## src/rtl/char_motion.sv

```systemverilog
// Tick-paced player mover: horizontal walk, jump/fall state machine, map-flag collision.
// Optional air jump is built when CHAR_AIR_JUMP_EN is defined.
module char_motion #(
   parameter int unsigned CLK_DIV = 99999,
   parameter int unsigned XW      = 10,
   parameter int unsigned YW      = 10,
   parameter int unsigned X_INIT  = 16,
   parameter int unsigned Y_INIT  = 300,
   parameter int unsigned X_MAX   = 960,
   parameter int unsigned Y_FLOOR = 400,
   parameter int unsigned JUMP_H  = 48
) (
   input  logic          sys_clk,
   input  logic          rst_n,
   input  logic [3:0]    mov,
   input  logic          solid_l,
   input  logic          solid_r,
   input  logic          solid_up,
   input  logic          solid_dn,
   output logic [XW-1:0] char_X,
   output logic [YW-1:0] char_Y,
   output logic [1:0]    state,
   output logic          on_ground,
   output logic          tick
);

   localparam int unsigned DW = (CLK_DIV > 0) ? $clog2(CLK_DIV + 1) : 1;
   localparam int unsigned JW = (JUMP_H > 0) ? $clog2(JUMP_H + 1) : 1;

   localparam logic [DW-1:0] DIV_LAST = DW'(CLK_DIV);
   localparam logic [XW-1:0] X_RST    = XW'(X_INIT);
   localparam logic [XW-1:0] X_LAST   = XW'(X_MAX);
   localparam logic [YW-1:0] Y_RST    = YW'(Y_INIT);
   localparam logic [YW-1:0] Y_LAST   = YW'(Y_FLOOR);
   localparam logic [JW-1:0] J_LAST   = JW'(JUMP_H);
   localparam logic [JW-1:0] J_ONE    = JW'(1);

   typedef enum logic [1:0] {
      ST_IDLE    = 2'd0,
      ST_FALLING = 2'd1,
      ST_JUMPING = 2'd2
   } motion_e;

   logic [DW-1:0] div_q, div_d;
   logic          tick_q, tick_d;
   logic [XW-1:0] x_q, x_d;
   logic [YW-1:0] y_q, y_d;
   motion_e       st_q, st_d;
   logic [JW-1:0] jcnt_q, jcnt_d;
   logic          on_ground_q, on_ground_d;

   logic go_left, go_right, up_ok, fall_ok, air_fire;

   // The down key is reserved; keep it visibly consumed.
   logic unused_mov_dn;
   assign unused_mov_dn = mov[2];

   // tick_q mirrors "divider at its last count", so it doubles as the step enable.
   always_comb begin
      div_d  = (div_q == DIV_LAST) ? '0 : div_q + 1'b1;
      tick_d = (div_d == DIV_LAST);
   end

   assign go_left  = mov[1] & ~mov[0] & (x_q != '0) & ~solid_l;
   assign go_right = mov[0] & ~mov[1] & (x_q < X_LAST) & ~solid_r;
   assign up_ok    = ~solid_up & (y_q != '0);
   assign fall_ok  = ~solid_dn & (y_q < Y_LAST);

`ifdef CHAR_AIR_JUMP_EN
   logic air_q, air_d;
   logic up_prev_q, up_prev_d;

   assign air_fire = tick_q & (st_q != ST_IDLE) & mov[3] & ~up_prev_q & air_q & up_ok;
`else
   assign air_fire = 1'b0;
`endif

   always_comb begin
      // NOTE: every target gets a hold value first so no path can infer a latch.
      x_d    = x_q;
      y_d    = y_q;
      st_d   = st_q;
      jcnt_d = jcnt_q;
`ifdef CHAR_AIR_JUMP_EN
      air_d     = air_q;
      up_prev_d = up_prev_q;
`endif
      if (tick_q) begin
         if (go_left) begin
            x_d = x_q - 1'b1;
         end else if (go_right) begin
            x_d = x_q + 1'b1;
         end
`ifdef CHAR_AIR_JUMP_EN
         up_prev_d = mov[3];
`endif
         if (air_fire) begin
            st_d   = ST_JUMPING;
            y_d    = y_q - 1'b1;
            jcnt_d = J_ONE;
`ifdef CHAR_AIR_JUMP_EN
            air_d  = 1'b0;
`endif
         end else begin
            unique case (st_q)
               ST_IDLE: begin
                  if (mov[3] & up_ok) begin
                     st_d   = ST_JUMPING;
                     y_d    = y_q - 1'b1;
                     jcnt_d = J_ONE;
                  end else if (fall_ok) begin
                     st_d = ST_FALLING;
                     y_d  = y_q + 1'b1;
                  end
               end
               ST_JUMPING: begin
                  // Peak reached or jump cut short: hang for one tick, then fall.
                  if (~mov[3] | ~up_ok | (jcnt_q == J_LAST)) begin
                     st_d = ST_FALLING;
                  end else begin
                     y_d    = y_q - 1'b1;
                     jcnt_d = jcnt_q + 1'b1;
                  end
               end
               ST_FALLING: begin
                  if (solid_dn | (y_q >= Y_LAST)) begin
                     st_d   = ST_IDLE;
                     jcnt_d = '0;
`ifdef CHAR_AIR_JUMP_EN
                     air_d  = 1'b1;
`endif
                  end else begin
                     y_d = y_q + 1'b1;
                  end
               end
               default: st_d = ST_FALLING;
            endcase
         end
      end
      on_ground_d = (st_d == ST_IDLE);
   end

   // NOTE: state registers use non-blocking assignments so all flops update together.
   always_ff @(posedge sys_clk) begin
      if (!rst_n) begin
         div_q       <= '0;
         tick_q      <= 1'b0;
         x_q         <= X_RST;
         y_q         <= Y_RST;
         st_q        <= ST_IDLE;
         jcnt_q      <= '0;
         on_ground_q <= 1'b1;
`ifdef CHAR_AIR_JUMP_EN
         air_q       <= 1'b1;
         up_prev_q   <= 1'b0;
`endif
      end else begin
         div_q       <= div_d;
         tick_q      <= tick_d;
         x_q         <= x_d;
         y_q         <= y_d;
         st_q        <= st_d;
         jcnt_q      <= jcnt_d;
         on_ground_q <= on_ground_d;
`ifdef CHAR_AIR_JUMP_EN
         air_q       <= air_d;
         up_prev_q   <= up_prev_d;
`endif
      end
   end

   assign char_X    = x_q;
   assign char_Y    = y_q;
   assign state     = st_q;
   assign on_ground = on_ground_q;
   assign tick      = tick_q;

endmodule

```

## config.mk

```make
export PLATFORM = ihp-sg13g2
export DESIGN_NAME = char_motion
export DESIGN_NICKNAME = d
export VERILOG_FILES = /design/src/rtl/char_motion.sv
export SDC_FILE = /design/constraint.sdc
export NUM_CORES = 1
export LEC_CHECK = 0
export ABC_CLOCK_PERIOD_IN_PS = 1300
export BUFFER_PORTS_ARGS = -buffer_cell sg13g2_buf_2
export CORE_AREA = 20 20 98 178
export CTS_BUF_LIST = sg13g2_buf_8 sg13g2_buf_16
export DETAILED_ROUTE_END_ITERATION = 10
export DIE_AREA = 0 0 118 198
export PLACE_DENSITY = 0.74
export RECOVER_POWER = 25
export SLEW_MARGIN = 20
export SYNTH_ARGS = -nofsm -noshare
export SYNTH_HDL_FRONTEND = slang
export SYNTH_SLANG_ARGS = --single-unit
```

## constraint.sdc

```tcl
create_clock -name sys_clk -period 1.3 [get_ports sys_clk]
set_input_delay 0.13 -clock sys_clk [delete_from_list [all_inputs] [get_ports sys_clk]]
set_output_delay 0.13 -clock sys_clk [all_outputs]
set_load 0.1 [all_outputs]
```

=== Word-level counts from Yosys, hierarchy flattened ===
Cells that the tools add are included.

* Bits in read-only memories: 0
* RAM bits: 0
* Flip-flop bits (word level): 47
* Output and inout port bits: 24
* Memories: 0
* Input port bits: 10
* Bits in latches: 0

* Order comparisons: 3
* Add/subtract/negate cells: 6
* Mux-type cells: 18
* Multipliers: 0
* Divide/modulo/power cells: 0
* Shift-type cells: 0
* Bitwise logic cells: 20
* Eq/ne operators: 10
* Reductions and logical operators: 9

{| class="wikitable"
|+ Operator list
! operator !! count
|-
| 10-bit 2-to-1 mux || 6
|-
| 17-bit == test (second input constant) || 2
|-
| 10-bit case mux with 3 select lines || 1
|-
| 10-bit by 1-bit adder with 10-bit output (second input constant) || 2
|-
| 10-bit nonzero test || 2
|-
| 10-bit by 1-bit subtractor with 10-bit output (second input constant) || 2
|-
| 6-bit 2-to-1 mux || 3
|-
| 6-bit case mux with 3 select lines || 1
|-
| 17-bit by 1-bit adder with 17-bit output (second input constant) || 1
|-
| 17-bit 2-to-1 mux || 1
|-
| 10-bit by 9-bit >= comparator with 1-bit output (second input constant) || 1
|-
| 10-bit < comparator (second input constant) || 1
|-
| 10-bit by 9-bit < comparator with 1-bit output (second input constant) || 1
|-
| 2-bit 2-to-1 mux || 5
|-
| 5-bit AND reduction || 2
|-
| 1-bit bitwise AND || 9
|-
| 2-bit != test (second input constant) || 4
|-
| 1-bit NOT || 8
|-
| 6-bit by 1-bit adder with 6-bit output (second input constant) || 1
|-
| 6-bit == test (second input constant) || 1
|-
| 2-bit case mux with 3 select lines || 1
|-
| 2-bit zero test || 2
|-
| 3-bit != test (second input constant) || 1
|-
| 1-bit bitwise OR || 3
|-
| other kinds (5) || 5
|}

=== Longest topological paths before layout ===
Gate-level depths: netlist of run 1.

* Word-level depth: 9
* Mapped depth: 8
* Gate-level depth less buffers: 6

=== Worst setup path after synthesis of run 1 ===
No wires, ideal clock.

* Kind: register to register
* Start point: register tick_q (netlist: tick)
* End point: register y_q[6] (netlist: char_Y[6])
* Slack: -0.384 ns
* Setup time: 0.118 ns
* Required time: 1.182 ns
* Path buffers: 1
* Arrival: 1.566 ns
* Stages on the path, launching flop included: 8
* Path through: dfrbpq_1 inv_1 nor2_1 nand4_1 and2_1 buf_8 nand3b_1 mux2_1

* Cells in the longest elaborated chain, start to end: 1

{| class="wikitable"
|+ Ends and longest elaborated chain
! item !! line !! source
|-
| start: declaration || 45 || <nowiki>logic tick_q, tick_d;</nowiki>
|-
| start signal: assignment || 159 || <nowiki>tick_q <= tick_d;</nowiki>
|-
| 5-bit AND reduction (no source line) || - ||
|-
| end signal: assignment || 161 || <nowiki>y_q <= y_d;</nowiki>
|-
| end: declaration || 47 || <nowiki>logic [YW-1:0] y_q, y_d;</nowiki>
|}

Every way passes these cells.
A chain may end at the register's enable or synchronous reset.

=== Worst setup path after layout of run 1 ===
* Start point: register y_q[3] (netlist: char_Y[3])
* End point: register y_q[8] (netlist: char_Y[8])

* Cells in the longest elaborated chain, start to end: 7

{| class="wikitable"
|+ Ends and longest elaborated chain
! item
|-
| parallel branches: the longest is 7 deep, another holds 10-bit by 1-bit adder with 10-bit output
|}

Parallel ways; which one is timed is not known. The select of a mux whose other input is x is not followed.

==> reports/summary.txt, run 1 <==
Port Buffer Count: 32
Worst-skew pair later-pin latency: 0.17 ns
Vias per cell: 5.60
Die span in x: 118 um
Pins over their fanout limit: 0
Synth Flop Type: dfrbpq_1
Fill count: 747
Pleak: 0.362 uW
Cells on worst reg2reg path: 7
Pins over their slew limit: 0
Outcome: complete, no violations
Boundary Pins: 34
Num tapcells: 0
Nets: 477
GRT Util Overall: 0.0606
Avg Inst Size Synth: 15.8 um^2
Period utilization: 0.971
Required @ worst endpoint: 1.36 ns
Hold Path Sink: div_q[0]$_SDFF_PN0_
IR drop worst, VDD: 4140 uV
First-pass DRT Iterations: 4
Most common cell after layout, fill and taps aside: buf_1
Compound-Gate Fraction of Synth Area: 0.0872
CTS clk-pin slew, worst paths: 0.03 ns
Final Hold Viols: 0
CTS Buf Count: 9
Cell Rows: 41
CTS sink count: 47
Largest net degree at the start of global routing: 9
Clock skew: 0.00225 ns
Gate Count Post-Synth: 322
Vias in the first global route: 2535
Max-cap violations: 0
Initial Util: 0.421
Crit Path Max Fanout: 4
Hold_ws: 0.142 ns
Warnings from Yosys: 1
Simple-gate share of the synthesized area: 0.301
Fmax: 792 MHz
Rel. slew slack: 0.829
H-tree level count: 3
DRT antenna net count: 0
Antenna cells: 0
# hold bufs at CTS: 0
Total Wirelength: 9830 um
Startpoint type of the worst setup path: flip-flop
Crit. End Element: flip-flop
Slew @ Worst Pin: 0.428 ns
DR WL/cell: 20.8 um
Main combinational cell family by area after synthesis: simple AND/OR/NAND/NOR gates
Final core utilization: 0.537
Most frequent cells in the layout: buf_1 (62), nor2_1 (47), tiehi (47)
Final setup violation count: 0
Seq/Total Area, Yosys: 0.454
Post-synthesis xor/xnor area fraction: 0.0743
Core box area: 12100 um^2
First-pass GRT wire length: 15800 um
Die Area: 23400 um^2
Reg2reg end: char_Y[8]$_SDFFE_PN1P_
Worst Setup SP: char_Y[3]$_SDFFE_PN1P_
Placed inst area: 6090 um^2
Minimum clock period: 1.26 ns
Design area: 6470 um^2
Placed wire-length estimate: 7830 um
HP Class: input port to flip-flop
Share of layout cells above drive strength 1: 0.189
Pwr per Cell Area: 454 nW/um^2
Unique masters post-synth: 35
CTS Buffer Depth: 2
Critical Path AT: 1.32 ns
CTS tree: done
Syn-to-layout area delta: 27.5%
Post-synthesis mux area share: 0.0472
CTS Root Cell: buf_8
Total congestion overflow: 0
Height of the die: 198 um
Hold path cells: 3
Hold Startpoint: rst_n
RSZ-0062 raised after global routing: yes
Reg-to-Reg Start: char_Y[3]$_SDFFE_PN1P_
FF+latch count, synth: 47
Worst reg2reg setup slack: 0.04 ns
Drt drc: 0
Kind of critical path: flip-flop to flip-flop
Initial antenna violation count: 0
DR vias: 2641
Iter 0 DRT Violations: 150
Placer Congestion: 0.503
Post-Syn Area: 5080 um^2
[cell families after synthesis]
| logic type | count (synthesis) |
|---|---|
| buf+inv | 21 |
| simple gates | 171 |
| mux | 13 |
| other cells | 1 |
| flops | 47 |
| xor+xnor | 26 |
| compound gates | 43 |
[power breakdown]
group	switching [uW]	internal [uW]
combinational	62.8	34.1
clock	369	525
sequential	4.93	1940
[cell type report]
class / count / area [um^2] / area share
repair buffers: 97 / 789 / 0.122
tie cells: 47 / 341 / 0.0527
clock inverters: 7 / 38.1 / 0.00589
flip-flops and latches: 47 / 2340 / 0.362
inverters: 12 / 65.3 / 0.0101
clock buffers: 9 / 212 / 0.0328
multi-input cells: 253 / 2680 / 0.415
[stage by stage]
| step | cells | setup slack (ns) | total power, uW | TNS, ns |
|---|---|---|---|---|
| after floorplan | 368 | -0.204 | 2030 | -1.67 |
| after detailed placement | 447 | -0.0161 | 2060 | -0.0213 |
| after global placement | 447 | 0.0215 | 2050 | 0 |
| after global routing | 472 | -0.0456 | 3020 | -0.299 |
| final | 472 | 0.0375 | 2940 | 0 |
| after CTS | 465 | 0.00878 | 2960 | 0 |
[metal layers]
metal	track usage	routed length [um]	vias to the layer above
Metal2	0.187	5810	1139
Metal3	0.0707	3310	83
Metal4	0	714	0
Metal1	-	-	1419
Metal5	0	0	-
[repair_timing]
action	CTS	global route
setup endpoints to repair	4	21
pin swaps	2	12
gates resized for setup	1	16
setup buffers	2	7
[synthesized netlist by cell type (all sizes together), types with 5 or more instances]
master   n  area, um^2
nand2   26         189
xor2    12         174
dfrbpq  47        2300
a21oi   12         109
and2     8        72.6
nor2    49         359
nor2b    5        45.4
a22oi    5        54.2
nor3    17         154
or2      5        47.2
mux2    13         240
o21ai   17         154
inv     12        65.3
nand4   12         131
buf      8        99.8
nand3   19         172
xnor2   14         203
a221oi   6        87.1
nor4     8         109
or3      5        63.5
nand2b  10        90.7
[state kept, by name (all words and copies together), names as in the netlist]
name / cells
tick: 1
char_Y: 10
jcnt_q: 6
state: 2
char_X: 10
on_ground: 1
div_q: 17
[critical path, cell delays in order (launching register included)]
cell	delay (ns)
dfrbpq_2	0.19
buf_1	0.11
and4_2	0.21
nand3_1	0.12
nor2_1	0.11
a21oi_1	0.08
a221oi_1	0.13
mux2_1	0.20
[worst max-delay path by stage]
stage,end,depth (start not counted),slack (ns)
2_1_floorplan,char_Y[8]$_SDFFE_PN1P_,7,-0.20
3_3_place_gp,char_Y[3]$_SDFFE_PN1P_,8,0.02
3_5_place_dp,char_Y[3]$_SDFFE_PN1P_,8,-0.02
4_1_cts,char_Y[8]$_SDFFE_PN1P_,7,0.009
5_1_grt,char_Y[2]$_SDFFE_PN1P_,7,-0.05
6_report,char_Y[8]$_SDFFE_PN1P_,7,0.04
No activity file was read; power rests on OpenSTA's default activity.
==> run 2: changes to the inputs <==
--- a/config.mk
+++ b/config.mk
@@ -5,13 +5,13 @@
 export SDC_FILE = /design/constraint.sdc
 export NUM_CORES = 1
 export LEC_CHECK = 0
-export ABC_CLOCK_PERIOD_IN_PS = 1300
+export ABC_CLOCK_PERIOD_IN_PS = 1600
 export BUFFER_PORTS_ARGS = -buffer_cell sg13g2_buf_2
-export CORE_AREA = 20 20 98 178
+export CORE_AREA = 20 20 89 160
 export CTS_BUF_LIST = sg13g2_buf_8 sg13g2_buf_16
 export DETAILED_ROUTE_END_ITERATION = 10
-export DIE_AREA = 0 0 118 198
-export PLACE_DENSITY = 0.74
+export DIE_AREA = 0 0 109 180
+export PLACE_DENSITY = 0.86
 export RECOVER_POWER = 25
 export SLEW_MARGIN = 20
 export SYNTH_ARGS = -nofsm -noshare
==> constraint.sdc (replaced) <==
create_clock -name sys_clk -period 1.6 [get_ports sys_clk]
set_input_delay 0.16 -clock sys_clk [delete_from_list [all_inputs] [get_ports sys_clk]]
set_output_delay 0.16 -clock sys_clk [all_outputs]
set_load 0.1 [all_outputs]
==> reports/summary.txt, run 2 (synthesis gave the netlist of run 1 again) <==
Antenna cells: 0 (unchanged)
Crit Path Max Fanout: 7 (+3)
Minimum clock period: 1.45 ns (+0.189 ns)
Post_cts resized: 0 (-1)
CTS Buffer Depth: 2 (unchanged)
Iter 0 DRT Violations: 256 (+71%)
Worst-skew pair later-pin latency: 0.17 ns (about the same)
Fmax: 689 MHz (-13%)
Largest net degree at the start of global routing: 9 (unchanged)
Pins over their fanout limit: 0 (unchanged)
Outcome: complete, no violations
Core box area: 9340 um^2 (-22%)
Initial antenna violation count: 0 (unchanged)
Pleak: 0.229 uW (-37%)
Die Area: 19600 um^2 (-16%)
Required @ worst endpoint: 1.64 ns (+0.28 ns)
Die span in x: 109 um (-7.6%)
# hold bufs at CTS: 0 (unchanged)
Number of flip-flops in the largest register: 17 (unchanged)
Placer Congestion: 0.533 (+5.8%)
TNS Setup: 0 ns (unchanged)
Syn-to-layout area delta: 18.4%
Initial Util: 0.544 (+0.122)
DRT antenna net count: 0 (unchanged)
Final Hold Viols: 0 (unchanged)
Pins over their slew limit: 0 (unchanged)
Crit. End Element: flip-flop
Share of layout cells above drive strength 1: 0.102 (-0.0867)
Period utilization: 0.907 (-0.0642)
First-pass DRT Iterations: 4 (unchanged)
Final setup violation count: 0 (unchanged)
Boundary Pins: 34 (unchanged)
Drt drc: 0 (unchanged)
Total congestion overflow: 0 (unchanged)
First-pass GRT wire length: 15400 um (-2.5%)
IR drop worst, VDD: 3940 uV (-5.0%)
CTS Root Cell: buf_8
Height of the die: 180 um (-9.1%)
Slew @ Worst Pin: 0.439 ns (+0.0112 ns)
Clock skew: 0.00335 ns (+0.00111 ns)
Kind of critical path: flip-flop to flip-flop
Vias per cell: 6.14 (+9.8%)
Postcts setup bufs: 0 (-2)
HP Class: input port to flip-flop
H-tree level count: 3 (unchanged)
GRT Util Overall: 0.0707 (+0.0102)
Port Buffer Count: 32 (unchanged)
Critical Path AT: 1.50 ns (+0.18 ns)
Most common cell after layout, fill and taps aside: nor2_1
DR WL/cell: 22.7 um (+9.1%)
Placed wire-length estimate: 7660 um (-2.1%)
Nets: 437 (-8.4%)
Top reg by flops: div_q
Non-filler cells, final: 432 (-8.5%)
CTS clk-pin slew, worst paths: 0.03 ns (about the same)
Startpoint type of the worst setup path: flip-flop
Num tapcells: 0 (unchanged)
Placed Cells: 416 (-6.9%)
CTS sink count: 47 (unchanged)
RSZ-0062 raised after global routing: no
DR vias: 2653 (+0.45%)
Max-cap violations: 0 (unchanged)
Cell Rows: 36 (-12%)
Vias in the first global route: 2398 (-5.4%)
Rel. slew slack: 0.825 (-0.00447)
Total Wirelength: 9820 um (-0.13%)
Overall Power: 2390 uW (-19%)
Most frequent cells in the layout: nor2_1 (48), tiehi (47), dfrbpq_1 (39)
CTS tree: done
Pwr per Cell Area: 398 nW/um^2 (-12%)
CTS Buf Count: 9 (unchanged)
-- run 2: worst paths after layout --
kind	depth (start not counted)	slack (ns)	endpoint	start
min	3	0.24	char_Y[1]$_SDFFE_PN0P_	rst_n
min reg2reg	2	0.31	char_Y[9]$_SDFFE_PN0P_	char_Y[9]$_SDFFE_PN0P_
max reg2reg	8	0.15	char_Y[2]$_SDFFE_PN1P_	char_Y[4]$_SDFFE_PN0P_
max	8	0.15	char_Y[2]$_SDFFE_PN1P_	char_Y[4]$_SDFFE_PN0P_
-- run 2: power breakdown --
| group | switching (uW) | internal [uW] |
|---|---|---|
| Combinational | 48.6 | 23.5 |
| Sequential | 5.58 | 1580 |
| Clock | 311 | 427 |
| Total | 366 | 2030 |
-- run 2: layer usage --
metal   wire length (um)  part of all wire  GRT usage  vias to the layer above
Metal1                 -                 -          -                     1334
Metal2              5890              0.60      0.223                     1208
Metal3              3260              0.33     0.0791                      111
Metal4               670             0.068   0.000244                        0
Metal5                 0                 0          0                        -
-- run 2: worst max-delay path: stages, from the launching register on --
cell      delay [ns]
dfrbpq_2        0.21
nor3_1          0.22
nand4_1         0.20
buf_1           0.12
nand4_1         0.06
and2_1          0.17
buf_1           0.15
or3_1           0.11
nand3_1         0.08
-- run 2: area by class of cell --
| type | count | area (um^2) |
|---|---|---|
| clock buffer | 9 | 212 |
| clock inverter | 7 | 38.1 |
| fill | 495 | 3330 |
| inverter | 12 | 65.3 |
| multi-input combinational | 253 | 2590 |
| sequential | 47 | 2320 |
| tie | 47 | 341 |
| timing repair buffer | 57 | 450 |
-- run 2: per-stage QoR --
step	setup slack [ns]	hold slack, ns	util	instance area [um^2]
2_1_floorplan	0.00460	0.290	-	5430
3_3_place_gp	0.179	0.303	0.619	5780
3_5_place_dp	0.156	0.306	0.619	5780
4_1_cts	0.132	0.205	0.646	6030
5_1_grt	0.0175	0.245	0.644	6010
6_report	0.149	0.239	0.644	6010
==> run 3: changes to the inputs <==
--- a/config.mk
+++ b/config.mk
@@ -7,11 +7,13 @@
 export LEC_CHECK = 0
 export ABC_CLOCK_PERIOD_IN_PS = 1600
 export BUFFER_PORTS_ARGS = -buffer_cell sg13g2_buf_2
-export CORE_AREA = 20 20 89 160
+export CELL_PAD_IN_SITES_DETAIL_PLACEMENT = 0
+export CELL_PAD_IN_SITES_GLOBAL_PLACEMENT = 1
+export CORE_AREA = 20 20 93 167
 export CTS_BUF_LIST = sg13g2_buf_8 sg13g2_buf_16
 export DETAILED_ROUTE_END_ITERATION = 10
-export DIE_AREA = 0 0 109 180
-export PLACE_DENSITY = 0.86
+export DIE_AREA = 0 0 113 187
+export PLACE_DENSITY_LB_ADDON = 0.1
 export RECOVER_POWER = 25
 export SLEW_MARGIN = 20
 export SYNTH_ARGS = -nofsm -noshare
==> reports/summary.txt, run 3 (synthesis gave the netlist of run 1 again) <==
Overall Power: 2390 uW (-0.16%)
Nets: 441 (+0.92%)
CTS sink count: 47 (unchanged)
H-tree level count: 3 (unchanged)
Number of flip-flops in the largest register: 17 (unchanged)
Crit Path Max Fanout: 7 (unchanged)
Final setup violation count: 0 (unchanged)
Postcts setup bufs: 0 (unchanged)
Die span in x: 113 um (+3.7%)
DR vias: 2452 (-7.6%)
Placed wire-length estimate: 7530 um (-1.7%)
CTS Root Cell: buf_8
Fmax: 670 MHz (-2.8%)
CTS Buf Count: 9 (unchanged)
Pleak: 0.290 uW (+26%)
Reg2reg end: char_Y[3]$_SDFFE_PN1P_
Most frequent cells in the layout: nor2_1 (48), tiehi (47), buf_1 (41)
Vias in the first global route: 2334 (-2.7%)
Slew @ Worst Pin: 0.432 ns (-0.00722 ns)
Core box area: 10400 um^2 (+11%)
DR WL/cell: 21.8 um (-4.2%)
Final worst setup slack: 0.107 ns (-0.0422 ns)
First-pass GRT wire length: 15100 um (-1.8%)
Vias per cell: 5.62 (-8.4%)
Pins over their fanout limit: 0 (unchanged)
Top reg by flops: div_q
Num tapcells: 0 (unchanged)
Worst reg2reg setup slack: 0.11 ns (-0.04 ns)
Pwr per Cell Area: 395 nW/um^2 (-0.64%)
Hold_ws: 0.202 ns (-0.0366 ns)
Initial antenna violation count: 0 (unchanged)
Drt drc: 0 (unchanged)
CTS clk-pin slew, worst paths: 0.03 ns (about the same)
Required @ worst endpoint: 1.65 ns (about the same)
Largest net degree at the start of global routing: 9 (unchanged)
Die Area: 21100 um^2 (+7.7%)
Port Buffer Count: 32 (unchanged)
CTS Buffer Depth: 2 (unchanged)
Kind of critical path: flip-flop to flip-flop
Post_cts resized: 0 (unchanged)
GRT Util Overall: 0.0676 (-0.00312)
Placer Congestion: 0.470 (-12%)
Clock skew: 0.00438 ns (+0.00103 ns)
Period utilization: 0.933 (+0.0264)
Total congestion overflow: 0 (unchanged)
Startpoint type of the worst setup path: flip-flop
Rel. slew slack: 0.828 (+0.00288)
Pre-CTS setup slack: 0.143 ns (-0.0132 ns)
Routed wl Metal4: 530 um (-21%)
Height of the die: 187 um (+3.9%)
Hold path cells: 2 (-1)
TNS Setup: 0 ns (unchanged)
Pins over their slew limit: 0 (unchanged)
Hold Startpoint: rst_n
Reg-to-Reg Start: char_Y[4]$_SDFFE_PN0P_
IR drop worst, VDD: 4330 uV (+10%)
Cells on worst reg2reg path: 8 (unchanged)
Hold Path Sink: on_ground$_SDFF_PN1_
CTS tree: done
Boundary Pins: 34 (unchanged)
Total Wirelength: 9500 um (-3.3%)
Minimum clock period: 1.49 ns (+0.0422 ns)
# hold bufs at CTS: 0 (unchanged)
Wire length on Metal2: 5910 um (+0.46%)
Cell Rows: 38 (+5.6%)
Worst-skew pair later-pin latency: 0.18 ns (about the same)
Initial Util: 0.488 (-0.0559)
Most common cell after layout, fill and taps aside: nor2_1
Final core utilization: 0.580 (-0.0634)
HP Class: input port to flip-flop
Iter 0 DRT Violations: 242 (-5.5%)
Outcome: complete, no violations
Final Hold Viols: 0 (unchanged)
Antenna cells: 0 (unchanged)
Share of layout cells above drive strength 1: 0.101 (-0.000934)
First-pass DRT Iterations: 4 (unchanged)
DRT antenna net count: 0 (unchanged)
WL Metal3: 3050 um (-6.3%)
RSZ-0062 raised after global routing: no
Syn-to-layout area delta: 19.0%
Critical Path AT: 1.54 ns (+0.04 ns)
Crit. End Element: flip-flop
Max-cap violations: 0 (unchanged)
==> run 3: cell types whose count changed in the layout (fill, tap and decap cells not counted), sizes merged <==
cell  before  now
buf       66   70
==> run 3: how the worst max path moves through the flow <==
stage / startpoint / endpoint
after floorplan: char_X[1]$_SDFFE_PN0P_ / char_X[3]$_SDFFE_PN0P_
after global placement: char_X[4]$_SDFFE_PN1P_ / char_X[6]$_SDFFE_PN0P_
after detailed placement: char_Y[4]$_SDFFE_PN0P_ / char_Y[3]$_SDFFE_PN1P_
after CTS: char_Y[4]$_SDFFE_PN0P_ / char_Y[3]$_SDFFE_PN1P_
after global routing: char_Y[4]$_SDFFE_PN0P_ / char_Y[2]$_SDFFE_PN1P_
final: char_Y[4]$_SDFFE_PN0P_ / char_Y[3]$_SDFFE_PN1P_
==> run 3: layer usage <==
| metal | up-vias | global-route usage | share of wire |
|---|---|---|---|
| Metal1 | 1342 | - | - |
| Metal2 | 1052 | 0.218 | 0.62 |
| Metal3 | 58 | 0.0722 | 0.32 |
| Metal4 | 0 | 0 | 0.056 |
| Metal5 | - | 0 | 0 |
==> run 3: final cells by class <==
class / instances / area [um^2]
Clock buffer: 9 / 212
Multi-Input combinational cell: 253 / 2590
Sequential cell: 47 / 2320
Clock inverter: 7 / 38.1
Timing Repair Buffer: 61 / 479
Tie cell: 47 / 341
Inverter: 12 / 65.3
Fill cell: 615 / 4370
==> run 3: per-stage QoR <==
| step | std cells | instance area (um^2) |
|---|---|---|
| 2_1_floorplan | 368 | 5430 |
| 3_3_place_gp | 420 | 5810 |
| 3_5_place_dp | 420 | 5810 |
| 4_1_cts | 436 | 6060 |
| 5_1_grt | 436 | 6040 |
| 6_report | 436 | 6040 |
==> run 3: worst max-delay path, cell delays in order (launching register included) <==
cell and delay [ns]:
dfrbpq_2 0.21, nor3_1 0.20, nand4_1 0.25, buf_1 0.14, nand4_1 0.06, and2_1 0.15
buf_1 0.17, or3_1 0.12, nand3_1 0.06
==> run 3: where the power goes <==
group / total (uW) / switching (uW) / internal [uW]
clock: 736 / 309 / 427
combinational: 71.4 / 47.7 / 23.6
sequential: 1580 / 5.06 / 1580
